[config.mk]
export PLATFORM = asap7
export DESIGN_NAME = reorder_buffer
export DESIGN_NICKNAME = d
export VERILOG_FILES = /design/src/rtl/reorder_buffer.sv
export SDC_FILE = /design/constraint.sdc
export NUM_CORES = 1
export LEC_CHECK = 0
export BUFFER_PORTS_ARGS = -buffer_cell BUFx2_ASAP7_75t_R
export CAP_MARGIN = 10
export CORE_ASPECT_RATIO = 0.75
export CORE_MARGIN = 1
export CORE_UTILIZATION = 40
export CORNER = BC
export DETAILED_ROUTE_END_ITERATION = 8
export PLACE_DENSITY_LB_ADDON = 0.05
export SLEW_MARGIN = 20
export SYNTH_ARGS = -nofsm -noshare
export SYNTH_HDL_FRONTEND = slang
export SYNTH_SLANG_ARGS = --single-unit
[constraint.sdc]
# times in ps, capacitances in fF
create_clock -name clk -period 500 [get_ports clk]
set_input_delay 100 -clock clk [delete_from_list [all_inputs] [get_ports clk]]
set_output_delay 100 -clock clk [all_outputs]
set_load 0.5 [all_outputs]
[src/rtl/reorder_buffer.sv]
`default_nettype none
// ============================================================================
// Module      : reorder_buffer
// Description : In-order retirement queue; allocates at tail, marks done on
//               writeback, retires head in order, truncates on mispredict.
// Revision    : 1.0 - initial release
// ============================================================================
module reorder_buffer #(
    parameter int DEPTH  = 16,
    parameter int TAG_W  = 4,
    parameter int PREG_W = 7,
    parameter int AREG_W = 5
) (
    input  logic              clk,
    input  logic              reset,
    input  logic              dispatch_valid,
    output logic              dispatch_ready,
    input  logic [TAG_W-1:0]  dispatch_rob_tag,
    input  logic [AREG_W-1:0] dispatch_rd,
    input  logic [PREG_W-1:0] dispatch_prd,
    input  logic [PREG_W-1:0] dispatch_old_prd,
    input  logic              dispatch_reg_write,
    input  logic              dispatch_is_branch,
    output logic [TAG_W-1:0]  rob_tail_tag,
    input  logic              wb0_valid,
    input  logic [TAG_W-1:0]  wb0_tag,
    input  logic              wb1_valid,
    input  logic [TAG_W-1:0]  wb1_tag,
    input  logic              mispredict_valid,
    input  logic [TAG_W-1:0]  mispredict_tag,
    output logic              commit_retire,
    output logic [TAG_W-1:0]  commit_tag,
    output logic [AREG_W-1:0] commit_rd,
    output logic [PREG_W-1:0] commit_prd,
    output logic              commit_en,
    output logic [PREG_W-1:0] commit_old_preg,
    output logic              tag_error
);

    localparam logic [TAG_W:0] c_full_count = (TAG_W+1)'(DEPTH);

    logic [DEPTH-1:0]  r_valid;
    logic [DEPTH-1:0]  r_done;
    logic [DEPTH-1:0]  r_reg_write;
    logic [AREG_W-1:0] r_rd      [DEPTH];
    logic [PREG_W-1:0] r_prd     [DEPTH];
    logic [PREG_W-1:0] r_old_prd [DEPTH];
    logic [TAG_W-1:0]  r_head;
    logic [TAG_W-1:0]  r_tail;
    logic [TAG_W:0]    r_count;
    logic              r_tag_error;

    logic              r_commit_retire;
    logic [TAG_W-1:0]  r_commit_tag;
    logic [AREG_W-1:0] r_commit_rd;
    logic [PREG_W-1:0] r_commit_prd;
    logic              r_commit_en;
    logic [PREG_W-1:0] r_commit_old_preg;

    logic              w_commit;
    logic              w_mispredict;
    logic              w_accept;
    logic [TAG_W-1:0]  w_mp_offset;
    logic [DEPTH-1:0]  w_flush;
    logic [DEPTH-1:0]  w_valid_nxt;
    logic [DEPTH-1:0]  w_done_nxt;
    logic [TAG_W-1:0]  w_tail_nxt;
    logic [TAG_W:0]    w_count_nxt;

    // Branch flag is carried by rename for its own use; nothing here needs it.
    logic w_unused_is_branch;
    assign w_unused_is_branch = dispatch_is_branch;

    assign dispatch_ready = reset & (r_count != c_full_count);
    assign rob_tail_tag   = r_tail;

    assign w_commit     = r_valid[r_head] & r_done[r_head];
    assign w_mispredict = mispredict_valid & r_valid[mispredict_tag];
    assign w_accept     = dispatch_valid & dispatch_ready & ~w_mispredict;
    assign w_mp_offset  = mispredict_tag - r_head;

    // An entry is younger than the branch when its distance from head exceeds
    // the branch's; using head-relative distance keeps the full case correct.
    always_comb begin
        w_flush = '0;
        for (int i = 0; i < DEPTH; i++) begin
            if (w_mispredict && ((TAG_W'(i) - r_head) > w_mp_offset)) begin
                w_flush[i] = 1'b1;
            end
        end
    end

    always_comb begin
        w_valid_nxt = r_valid & ~w_flush;
        w_done_nxt  = r_done & ~w_flush;
        if (w_commit) begin
            w_valid_nxt[r_head] = 1'b0;
        end
        if (wb0_valid && r_valid[wb0_tag] && !w_flush[wb0_tag]) begin
            w_done_nxt[wb0_tag] = 1'b1;
        end
        if (wb1_valid && r_valid[wb1_tag] && !w_flush[wb1_tag]) begin
            w_done_nxt[wb1_tag] = 1'b1;
        end
        if (w_accept) begin
            w_valid_nxt[r_tail] = 1'b1;
            w_done_nxt[r_tail]  = 1'b0;
        end
    end

    always_comb begin
        w_tail_nxt  = r_tail;
        w_count_nxt = r_count + (TAG_W+1)'(w_accept) - (TAG_W+1)'(w_commit);
        if (w_mispredict) begin
            w_tail_nxt  = mispredict_tag + TAG_W'(1);
            w_count_nxt = {1'b0, w_mp_offset} + (TAG_W+1)'(1) - (TAG_W+1)'(w_commit);
        end else if (w_accept) begin
            w_tail_nxt = r_tail + TAG_W'(1);
        end
    end

    always_ff @(posedge clk) begin
        if (!reset) begin
            r_valid           <= '0;
            r_done            <= '0;
            r_head            <= '0;
            r_tail            <= '0;
            r_count           <= '0;
            r_tag_error       <= 1'b0;
            r_commit_retire   <= 1'b0;
            r_commit_tag      <= '0;
            r_commit_rd       <= '0;
            r_commit_prd      <= '0;
            r_commit_en       <= 1'b0;
            r_commit_old_preg <= '0;
        end else begin
            r_valid <= w_valid_nxt;
            r_done  <= w_done_nxt;
            r_tail  <= w_tail_nxt;
            r_count <= w_count_nxt;
            if (w_commit) begin
                r_head <= r_head + TAG_W'(1);
            end
            if (w_accept) begin
                r_rd[r_tail]        <= dispatch_rd;
                r_prd[r_tail]       <= dispatch_prd;
                r_old_prd[r_tail]   <= dispatch_old_prd;
                r_reg_write[r_tail] <= dispatch_reg_write;
                if (dispatch_rob_tag != r_tail) begin
                    r_tag_error <= 1'b1;
                end
            end
            r_commit_retire   <= w_commit;
            r_commit_tag      <= w_commit ? r_head : '0;
            r_commit_rd       <= w_commit ? r_rd[r_head] : '0;
            r_commit_prd      <= w_commit ? r_prd[r_head] : '0;
            r_commit_en       <= w_commit & r_reg_write[r_head];
            r_commit_old_preg <= w_commit ? r_old_prd[r_head] : '0;
        end
    end

    assign commit_retire   = r_commit_retire;
    assign commit_tag      = r_commit_tag;
    assign commit_rd       = r_commit_rd;
    assign commit_prd      = r_commit_prd;
    assign commit_en       = r_commit_en;
    assign commit_old_preg = r_commit_old_preg;
    assign tag_error       = r_tag_error;

endmodule
`default_nettype wire

==> results.yml, run 1 <==
timing:
  rsz0062_at_grt: "false"
  setup_viol: 0
  finClkSkew_ps: 8.46
  worstMarginPinSlew_ps: 171
  fin_hold_ws_ps: 44.6
  fin_crit_ps: 430
  max_slew_margin: 0.466
  max_freq_mhz: 2320
  final_hold_viol_count: 0
  fin_crit_sh: 0.861
  setup_tns_ps: 0
  drv_slew: 0
clock_network:
  cts.clk_slew.worst_paths_ps: 19
  clk_latency_ps: 73
  cts-htree-levels: 1
  cts_setup_buffers: 0
  cts_tree: "done"
  ctsHoldBuffers: 0
  clock_sinks: 391
  cts-root-buf: "BUFx8"
  numCtsBuffers: 22
  cts_resized: 0
  clk_path_buf_depth: 3
synth:
  ys_seq_area_frac: 0.379
  synth_fp_nets: 2557
  ys_types: 43
  synthFlopType: "DFFHQNx1"
  ys.warnings.count: 1
  synth_cells: 2513
  synth_area_um2: 300
  synth_seq_cells: 391
  syn_avg_cell_area_um2: 0.120
  ys_async_sr_fraction: 0
pwr:
  clockPowerShare: 0.256
  p_seq_frac: 0.500
  leakage_nw: 215
  p_int_mw: 2.60
  power.density_nw_per_um2: 11400
  p_sw_uw: 956
  ir_drop_mv: 3.53
  combPwrFrac: 0.244
  swShare: 0.269
worst_setup_path:
  critical_path.most_common_cell: "AO221x1"
  reg2reg_depth: 11
  worstPathCellList: "OAI22x1 > AO31x2 > XOR2x2 > BUFx3 > XNOR2x2 > AO221x1 > AND3x1 > AO221x1 > OR4x1 > AND4x1 > OA211x2"
  r2r-start: "r_head[1]"
  worst-setup-path-type: "reg2reg"
  cp_data_arrival_time_ps: 495
  start_kind: "flip-flop"
  max_stage_delay_ps: 74
  reg2reg_to: "r_done[13]"
  cp.required_ps: 565
  r2r_slack_ps: 70
  slowest_stage: "DFFHQNx3"
  path_max_fanout: 20
  endpoint_kind: "flip-flop"
route:
  dr.pass1.iters: 4
  post-route-drc-count: 0
  drt_iter0_markers: 453
  num_vias: 22100
  ant_nets: 0
  avgRoutedWirePerCell_um: 3.12
  via_per_inst: 8.18
  wl_mm: 8.41
layout:
  syn_to_final_growth_pct: 3.85
  antenna_cells: 0
  final.fill_count: 3767
  nNetsFinal: 2510
  final_cell_mix: "DFFHQNx1, AO21x1, INVx1"
  multi_input_area_um2: 159
  final_common_cell: "DFFHQNx1"
  seqCellArea_um2: 114
  drive_gt1_frac: 0.290
  fin_cells: 2698
min_path:
  hp-class: "reg2reg"
  min_from: "r_reg_write[2]"
  whs_endpoint: "r_reg_write[2]"
  hold_depth: 2
place:
  dp.cells: 2659
  hpwl_mm: 5.22
  portBuffers: 72
  gp_congestion: 0.584
floorplanning:
  die_x_um: 33.6
  die_h_um: 25.7
  rows: 87
  io_pins: 74
  start_util: 0.405
  dieArea_um2: 866
  core_area_um2: 742
run_status:
  status: "finished clean"
run:
  max_cap_viol_count: 0
grt:
  grt_pass1_wl_mm: 12.0
  grt_pass1_vias: 18900
  grt_overflow: 0
  grt_usage: 0.112
  grt_max_degree: 134
==> synthesized netlist by cell type (2+ instances only) <==
cell type | count | area (um2)
AO31x2 | 5 | 1.17
AND4x1 | 24 | 2.45
AOI221x1 | 2 | 0.408
AOI21x1 | 9 | 1.05
AOI22x1 | 3 | 0.437
AO21x1 | 385 | 33.7
OA31x2 | 2 | 0.437
XOR2x2 | 4 | 0.642
NOR2x1 | 203 | 17.8
AO221x1 | 8 | 1.17
DFFHQNx1 | 391 | 114
OR4x1 | 7 | 0.714
OA21x2 | 59 | 6.02
AO22x1 | 3 | 0.394
OR3x1 | 124 | 10.8
BUFx6f | 5 | 0.729
NAND2x1 | 211 | 18.5
OR2x2 | 10 | 0.875
XNOR2x2 | 35 | 5.61
OA211x2 | 214 | 25.0
INVx1 | 264 | 11.5
OAI21x1 | 9 | 1.05
AO32x1 | 15 | 1.75
AND2x2 | 202 | 17.7
OAI22x1 | 3 | 0.437
MAJx2 | 2 | 0.262
AO222x2 | 2 | 0.350
BUFx2 | 180 | 13.1
AND3x1 | 98 | 8.57
INVx2 | 2 | 0.117
BUFx3 | 20 | 1.75
==> cells by family after synthesis <==
kind of cell	after synthesis	synth area share
adder cells (fa/ha/maj)	3	0.00155
buffers and inverters	471	0.0907
flip-flops	391	0.379
XOR/XNOR	40	0.0214
AO/OA/AOI/OAI	725	0.248
AND/OR/NAND/NOR	883	0.259
==> critical path, delay by kind of cell, from the launching register on <==
| kind | cells | cell delay, ps |
|---|---|---|
| buf+inv | 1 | 25 |
| simple gates | 3 | 101 |
| xor+xnor | 2 | 68 |
| compound gates | 5 | 144 |
| flops | 1 | 74 |
==> cell type report <==
cell class,count,area share
sequential,391,0.366
clock buffer,31,0.0262
tap,218,0.0204
clock inverter,7,0.00262
multi-input combinational,1651,0.510
timing repair buffer,134,0.0376
inverter,266,0.0375
==> power by group through the flow <==
stage	logic, mW	clock network, mW	registers [mW]
after floorplan	0.794	0	1.80
after detailed placement	0.860	0	1.82
after global routing	0.909	0.950	1.79
after global placement	0.855	0	1.82
after CTS	0.866	0.917	1.78
final	0.869	0.909	1.78
==> sequential cells by signal, indices dropped and copies added, names as in the netlist, 5 cells and up <==
register	count
r_count	5
r_old_prd	112
commit_prd	7
commit_old_preg	7
commit_rd	5
r_reg_write	16
r_rd	80
r_prd	112
r_done	16
r_valid	16
==> layer usage <==
metal,global-route usage,routed length (um),share of wire,vias up
M5,0.0114,119,0.014,0
M2,0.300,3800,0.45,12400
M4,0.0297,813,0.097,105
M7,0,0,0,-
M6,0,0,0,0
M1,-,-,-,8296
M3,0.207,3680,0.44,1258
==> per-stage QoR <==
stage	utilization	power (mW)	cell area [um2]	setup slack, ps
after floorplan	-	2.60	300	69.2
after global placement	0.408	2.67	303	23.3
after detailed placement	0.408	2.68	303	21.1
after CTS	0.420	3.56	312	79.2
after global routing	0.420	3.65	312	62.2
final	0.420	3.55	312	69.6
==> how the worst max path moves through the flow <==
| stage | startpoint | slack, ps | cells past startpoint | end |
|---|---|---|---|---|
| 2_1_floorplan | mispredict_tag[2] | 69 | 15 | r_count[2] |
| 3_3_place_gp | mispredict_tag[1] | 23 | 12 | r_done[10] |
| 3_5_place_dp | mispredict_tag[1] | 21 | 12 | r_done[10] |
| 4_1_cts | r_head[1] | 79 | 11 | r_done[13] |
| 5_1_grt | r_head[1] | 62 | 11 | r_done[13] |
| 6_report | r_head[1] | 70 | 11 | r_done[13] |
Power figures use the tool's default switching activity.
==> run 2, diff against run 1 <==
--- a/config.mk
+++ b/config.mk
@@ -7,6 +7,8 @@
 export LEC_CHECK = 0
 export BUFFER_PORTS_ARGS = -buffer_cell BUFx2_ASAP7_75t_R
 export CAP_MARGIN = 10
+export CELL_PAD_IN_SITES_DETAIL_PLACEMENT = 1
+export CELL_PAD_IN_SITES_GLOBAL_PLACEMENT = 1
 export CORE_ASPECT_RATIO = 0.75
 export CORE_MARGIN = 1
 export CORE_UTILIZATION = 40
==> constraint.sdc (replaced) <==
# times in ps, capacitances in fF
create_clock -name clk -period 500 [get_ports clk]
set_input_delay 75 -clock clk [delete_from_list [all_inputs] [get_ports clk]]
set_output_delay 75 -clock clk [all_outputs]
set_load 0.5 [all_outputs]
==> run 2 against run 1 <==
Wire length grew 2.8%. Via count grew 2.0%. Clock skew grew 0.92 ps. Critical endpoint is now r_count[2]. Largest cell class unchanged.
==> results.yml, run 2 (same netlist as run 1, synthesis figures left out) <==
clock_network:
  cts_setup_buffers: 0
  clk_latency_ps: 74
  cts_tree: "done"
  cts.clk_slew.worst_paths_ps: 18
  cts-htree-levels: 1
  clock_sinks: 391
  ctsHoldBuffers: 0
  numCtsBuffers: 22
  clk_path_buf_depth: 3
  cts_resized: 0
  cts-root-buf: "BUFx8"
layout:
  syn_to_final_growth_pct: 4.53
  antenna_cells: 0
  final_cell_mix: "DFFHQNx1, AO21x1, INVx1"
  multi_input_area_um2: 159
  final.fill_count: 4694
  fin_cells: 2703
  drive_gt1_frac: 0.292
  seqCellArea_um2: 114
  final_area_um2: 314
  nNetsFinal: 2513
  postLayoutCoreUtil: 0.423
  final_common_cell: "DFFHQNx1"
  top_regs: "r_old_prd x112, r_prd x112, r_rd x80"
route:
  num_vias: 22500
  wl_mm: 8.65
  avgRoutedWirePerCell_um: 3.20
  ant_nets: 0
  dr.pass1.iters: 4
  post-route-drc-count: 0
  drt_iter0_markers: 505
  via_per_inst: 8.33
pwr:
  p_total_mw: 3.70
  ir_drop_mv: 4.96
  leakage_nw: 217
  power.density_nw_per_um2: 11800
worst_setup_path:
  path_max_fanout: 22
  startpoint: "r_head[1]"
  slowest_stage: "DFFHQNx3"
  endpoint_kind: "flip-flop"
  cp.required_ps: 564
  worstPathCellList: "BUFx3 > AND2x2 > AO21x1 > OR3x1 > AO21x1 > AND3x1 > OR2x2 > XNOR2x2 > OR2x2 > FAx1 > XOR2x2 > XNOR2x2 > NAND2x1 > OA211x2"
  cp_data_arrival_time_ps: 495
  worst-setup-path-type: "reg2reg"
  crit_buf_inv: 1
  max_stage_delay_ps: 75
  crit_family: "simple AND/OR/NAND/NOR gates"
  start_kind: "flip-flop"
  r2r-start: "r_head[1]"
timing:
  max_slew_margin: 0.387
  max_freq_mhz: 2320
  setup_ws_ps: 68.1
  setup_tns_ps: 0
  final_hold_viol_count: 0
  setup_viol: 0
  rsz0062_at_grt: "false"
  worstMarginPinSlew_ps: 196
  finClkSkew_ps: 9.38
  drv_slew: 0
  fin_hold_ws_ps: 33.3
  fin_crit_ps: 432
  fin_crit_sh: 0.864
min_path:
  min_from: "dispatch_prd[6]"
  hp-class: "in2reg"
floorplanning:
  die_h_um: 25.7
  start_util: 0.405
  io_pins: 74
  rows: 87
  die_x_um: 33.6
  core_area_um2: 742
  dieArea_um2: 866
place:
  dp.cells: 2663
  hpwl_mm: 5.43
  placed_area_um2: 303
  portBuffers: 72
  place_ws_ps: 42.6
  gp_congestion: 0.578
grt:
  grt_usage: 0.116
  grt_pass1_wl_mm: 12.4
  grt_overflow: 0
  grt_pass1_vias: 20000
  grt_max_degree: 129
run:
  max_cap_viol_count: 0
run_status:
  status: "finished clean"
## run 2: final timing paths
kind | end | slack (ps) | cells after the start
setup / recovery | r_count[2] | 68 | 14
hold / removal | r_prd[4][6] | 33 | 2
setup reg to reg | r_count[2] | 68 | 14
hold reg to reg | r_prd[7][6] | 45 | 2
## run 2: layout make-up
type                    count  area share
well taps                 218      0.0202
repair buffers            137      0.0372
clock inverters             3     0.00176
clock buffers              37      0.0335
multi-input cells        1651       0.507
inverters                 266      0.0372
flip-flops and latches    391       0.363
## run 2: power by group
| group | internal, mW | total [mW] | switching (mW) |
|---|---|---|---|
| clock | 0.602 | 1.05 | 0.449 |
| sequential | 1.61 | 1.78 | 0.170 |
| combinational | 0.524 | 0.870 | 0.345 |
## run 2: metal layers
layer / vias up / GRT usage / wire [um]
M1: 8305 / - / -
M2: 13000 / 0.307 / 3940
M3: 1094 / 0.218 / 3840
M4: 98 / 0.0281 / 752
M5: 0 / 0.0104 / 115
M6: 0 / 0 / 0
M7: - / 0 / 0
==> run 3, diff against run 2 <==
--- a/config.mk
+++ b/config.mk
@@ -5,6 +5,7 @@
 export SDC_FILE = /design/constraint.sdc
 export NUM_CORES = 1
 export LEC_CHECK = 0
+export ABC_AREA = 1
 export BUFFER_PORTS_ARGS = -buffer_cell BUFx2_ASAP7_75t_R
 export CAP_MARGIN = 10
 export CELL_PAD_IN_SITES_DETAIL_PLACEMENT = 1
==> run 3 against run 2 <==
Non-clock buffer count is 1 higher. Maximum frequency is 0.36% lower. Critical endpoint is now r_count[4]. Sequential share of layout area is 0.38 points higher. Critical path type unchanged. Highest routed layer unchanged. Clock skew is 0.38 ps higher. Sequential power is 16% lower. Count of clock-buffer cells in the layout is 3 lower. Global-route usage is 0.19 points higher. Final cell count is 0.55% higher. Die area is 0.98% lower. Area after synthesis is 1.1% lower. Setup slack worse by 1.6 ps.
==> results.yml, run 3 <==
layout:
  syn_to_final_growth_pct: 4.48
  top_regs: "r_old_prd x112, r_prd x112, r_rd x80"
  antenna_cells: 0
  fin_cells: 2718
  final_area_um2: 311
  final_common_cell: "INVx1"
  drive_gt1_frac: 0.136
  final.fill_count: 4691
  postLayoutCoreUtil: 0.421
  final_cell_mix: "INVx1, DFFHQNx1, AO21x1"
  nNetsFinal: 2530
grt:
  grt_max_degree: 75
  grt_pass1_vias: 19500
  grt_usage: 0.118
  grt_overflow: 0
  grt_pass1_wl_mm: 12.2
place:
  placed_area_um2: 302
  hpwl_mm: 5.75
  dp.cells: 2680
  gp_congestion: 0.583
  place_ws_ps: 55.6
  portBuffers: 72
clock_network:
  cts_resized: 0
  cts_setup_buffers: 0
  clock_sinks: 391
  cts-root-buf: "BUFx8"
  cts.clk_slew.worst_paths_ps: 15
  cts_tree: "done"
  ctsHoldBuffers: 0
  clk_path_buf_depth: 3
  clk_latency_ps: 74
  numCtsBuffers: 22
  cts-htree-levels: 1
worst_setup_path:
  worstPathCellList: "AND2x2 > INVx1 > OAI22x1 > OA21x2 > AOI21x1 > AND3x1 > NOR2x1 > NAND2x1 > INVx1 > OAI21x1 > FAx1 > INVx1 > NOR2x1 > AO32x1 > XOR2x2 > AOI211x1"
  cp.required_ps: 560
  endpoint_kind: "flip-flop"
  cp_data_arrival_time_ps: 494
  r2r_slack_ps: 66
  start_kind: "flip-flop"
  reg2reg_to: "r_count[4]"
  worst-setup-path-type: "reg2reg"
  reg2reg_depth: 16
  r2r-start: "r_head[0]"
  slowest_stage: "DFFHQNx1"
  max_stage_delay_ps: 62
  path_max_fanout: 17
  critical_path.most_common_cell: "INVx1"
pwr:
  leakage_nw: 194
  power.density_nw_per_um2: 9180
  p_total_mw: 2.85
  ir_drop_mv: 3.79
route:
  via_per_inst: 8.05
  num_vias: 21900
  dr.pass1.iters: 4
  avgRoutedWirePerCell_um: 3.15
  wl_mm: 8.55
  ant_nets: 0
  drt_iter0_markers: 571
  post-route-drc-count: 0
timing:
  finClkSkew_ps: 9.76
  fin_hold_ws_ps: 32.3
  setup_ws_ps: 66.5
  drv_slew: 0
  setup_tns_ps: 0
  fin_crit_sh: 0.867
  setup_viol: 0
  final_hold_viol_count: 0
  fin_crit_ps: 434
  max_slew_margin: 0.432
  rsz0062_at_grt: "false"
  worstMarginPinSlew_ps: 182
  max_freq_mhz: 2310
floorplanning:
  die_h_um: 25.6
  die_x_um: 33.5
  start_util: 0.403
  core_area_um2: 738
  dieArea_um2: 857
  io_pins: 74
  rows: 87
min_path:
  hold_depth: 3
  min_from: "dispatch_old_prd[6]"
  whs_endpoint: "r_old_prd[13][6]"
  hp-class: "in2reg"
synth:
  synth_cells: 2496
  yosysMostFrequentCell: "INVx1"
  ys_top_cells_by_area: "DFFHQNx1, AO21x1, NOR2x1, INVx1, AO22x1"
  ys_types: 33
  ys_seq_area_frac: 0.384
  synth_common_cells: "INVx1, DFFHQNx1, AO21x1"
  syn_avg_cell_area_um2: 0.119
  synth_top_cell_by_area: "DFFHQNx1"
  synthFlopType: "DFFHQNx1"
  ys_async_sr_fraction: 0
  synth_seq_cells: 391
  ys.warnings.count: 1
  synth_fp_nets: 2540
  synth_area_um2: 297
  synth_top_area_share: 0.384
run_status:
  status: "finished clean"
run:
  max_cap_viol_count: 0
-- run 3: changes by cell type after synthesis, moves of 32 or more --
cell and change:
AOI21x1 +116, AO221x1 +84, NAND2x1 -121, AO21x1 -40
OR3x1 -124, OAI21x1 +32, INVx1 +215, NOR2x1 +121
AND2x2 -150, OA211x2 -208, AO22x1 +135
-- run 3: per-layer routing --
| layer | track usage | wire length (um) | vias to the layer above | share of wire |
|---|---|---|---|---|
| M7 | 0 | 0 | - | 0 |
| M6 | 0 | 0 | 0 | 0 |
| M5 | 0.0108 | 118 | 0 | 0.014 |
| M4 | 0.0237 | 693 | 122 | 0.081 |
| M3 | 0.216 | 3670 | 1107 | 0.43 |
| M2 | 0.322 | 4070 | 12500 | 0.48 |
| M1 | - | - | 8115 | - |
-- run 3: power breakdown --
| group | switching, mW | internal, mW | total, mW |
|---|---|---|---|
| logic | 0.258 | 0.212 | 0.471 |
| clock network | 0.433 | 0.451 | 0.884 |
| registers | 0.0454 | 1.45 | 1.50 |
| total | 0.736 | 2.11 | 2.85 |
-- run 3: kinds of logic after synthesis --
family	share of synthesized area
compound gates	0.299
buf+inv	0.115
xor+xnor	0.0162
flops	0.384
simple gates	0.182
fa+ha+maj	0.00378
-- run 3: cell type report --
type	instances	area (um2)	area share
inverter	482	21.1	0.0680
sequential	391	114	0.367
tap	218	6.36	0.0205
clock inverter	4	0.365	0.00117
clock buffer	34	8.11	0.0261
timing repair buffer	138	11.3	0.0364
multi-input combinational	1451	149	0.481
-- run 3: worst max path at each step --
stage,to,depth (start not counted),slack (ps),from
floorplan,r_count[4],19,93,mispredict_tag[0]
global placement,r_done[15],17,58,mispredict_tag[2]
detailed placement,r_done[14],17,56,mispredict_tag[2]
CTS,r_count[4],16,77,r_head[0]
global route,r_count[4],17,55,r_head[1]
finish,r_count[4],16,66,r_head[0]
-- run 3: worst max-delay path: cells and delay by family, from the launching register on --
| kind | cells | cell delay (ps) |
|---|---|---|
| simple gates | 5 | 128 |
| compound gates | 6 | 95 |
| buf+inv | 3 | 74 |
| flops | 1 | 62 |
| fa+ha+maj | 1 | 24 |
| xor+xnor | 1 | 20 |
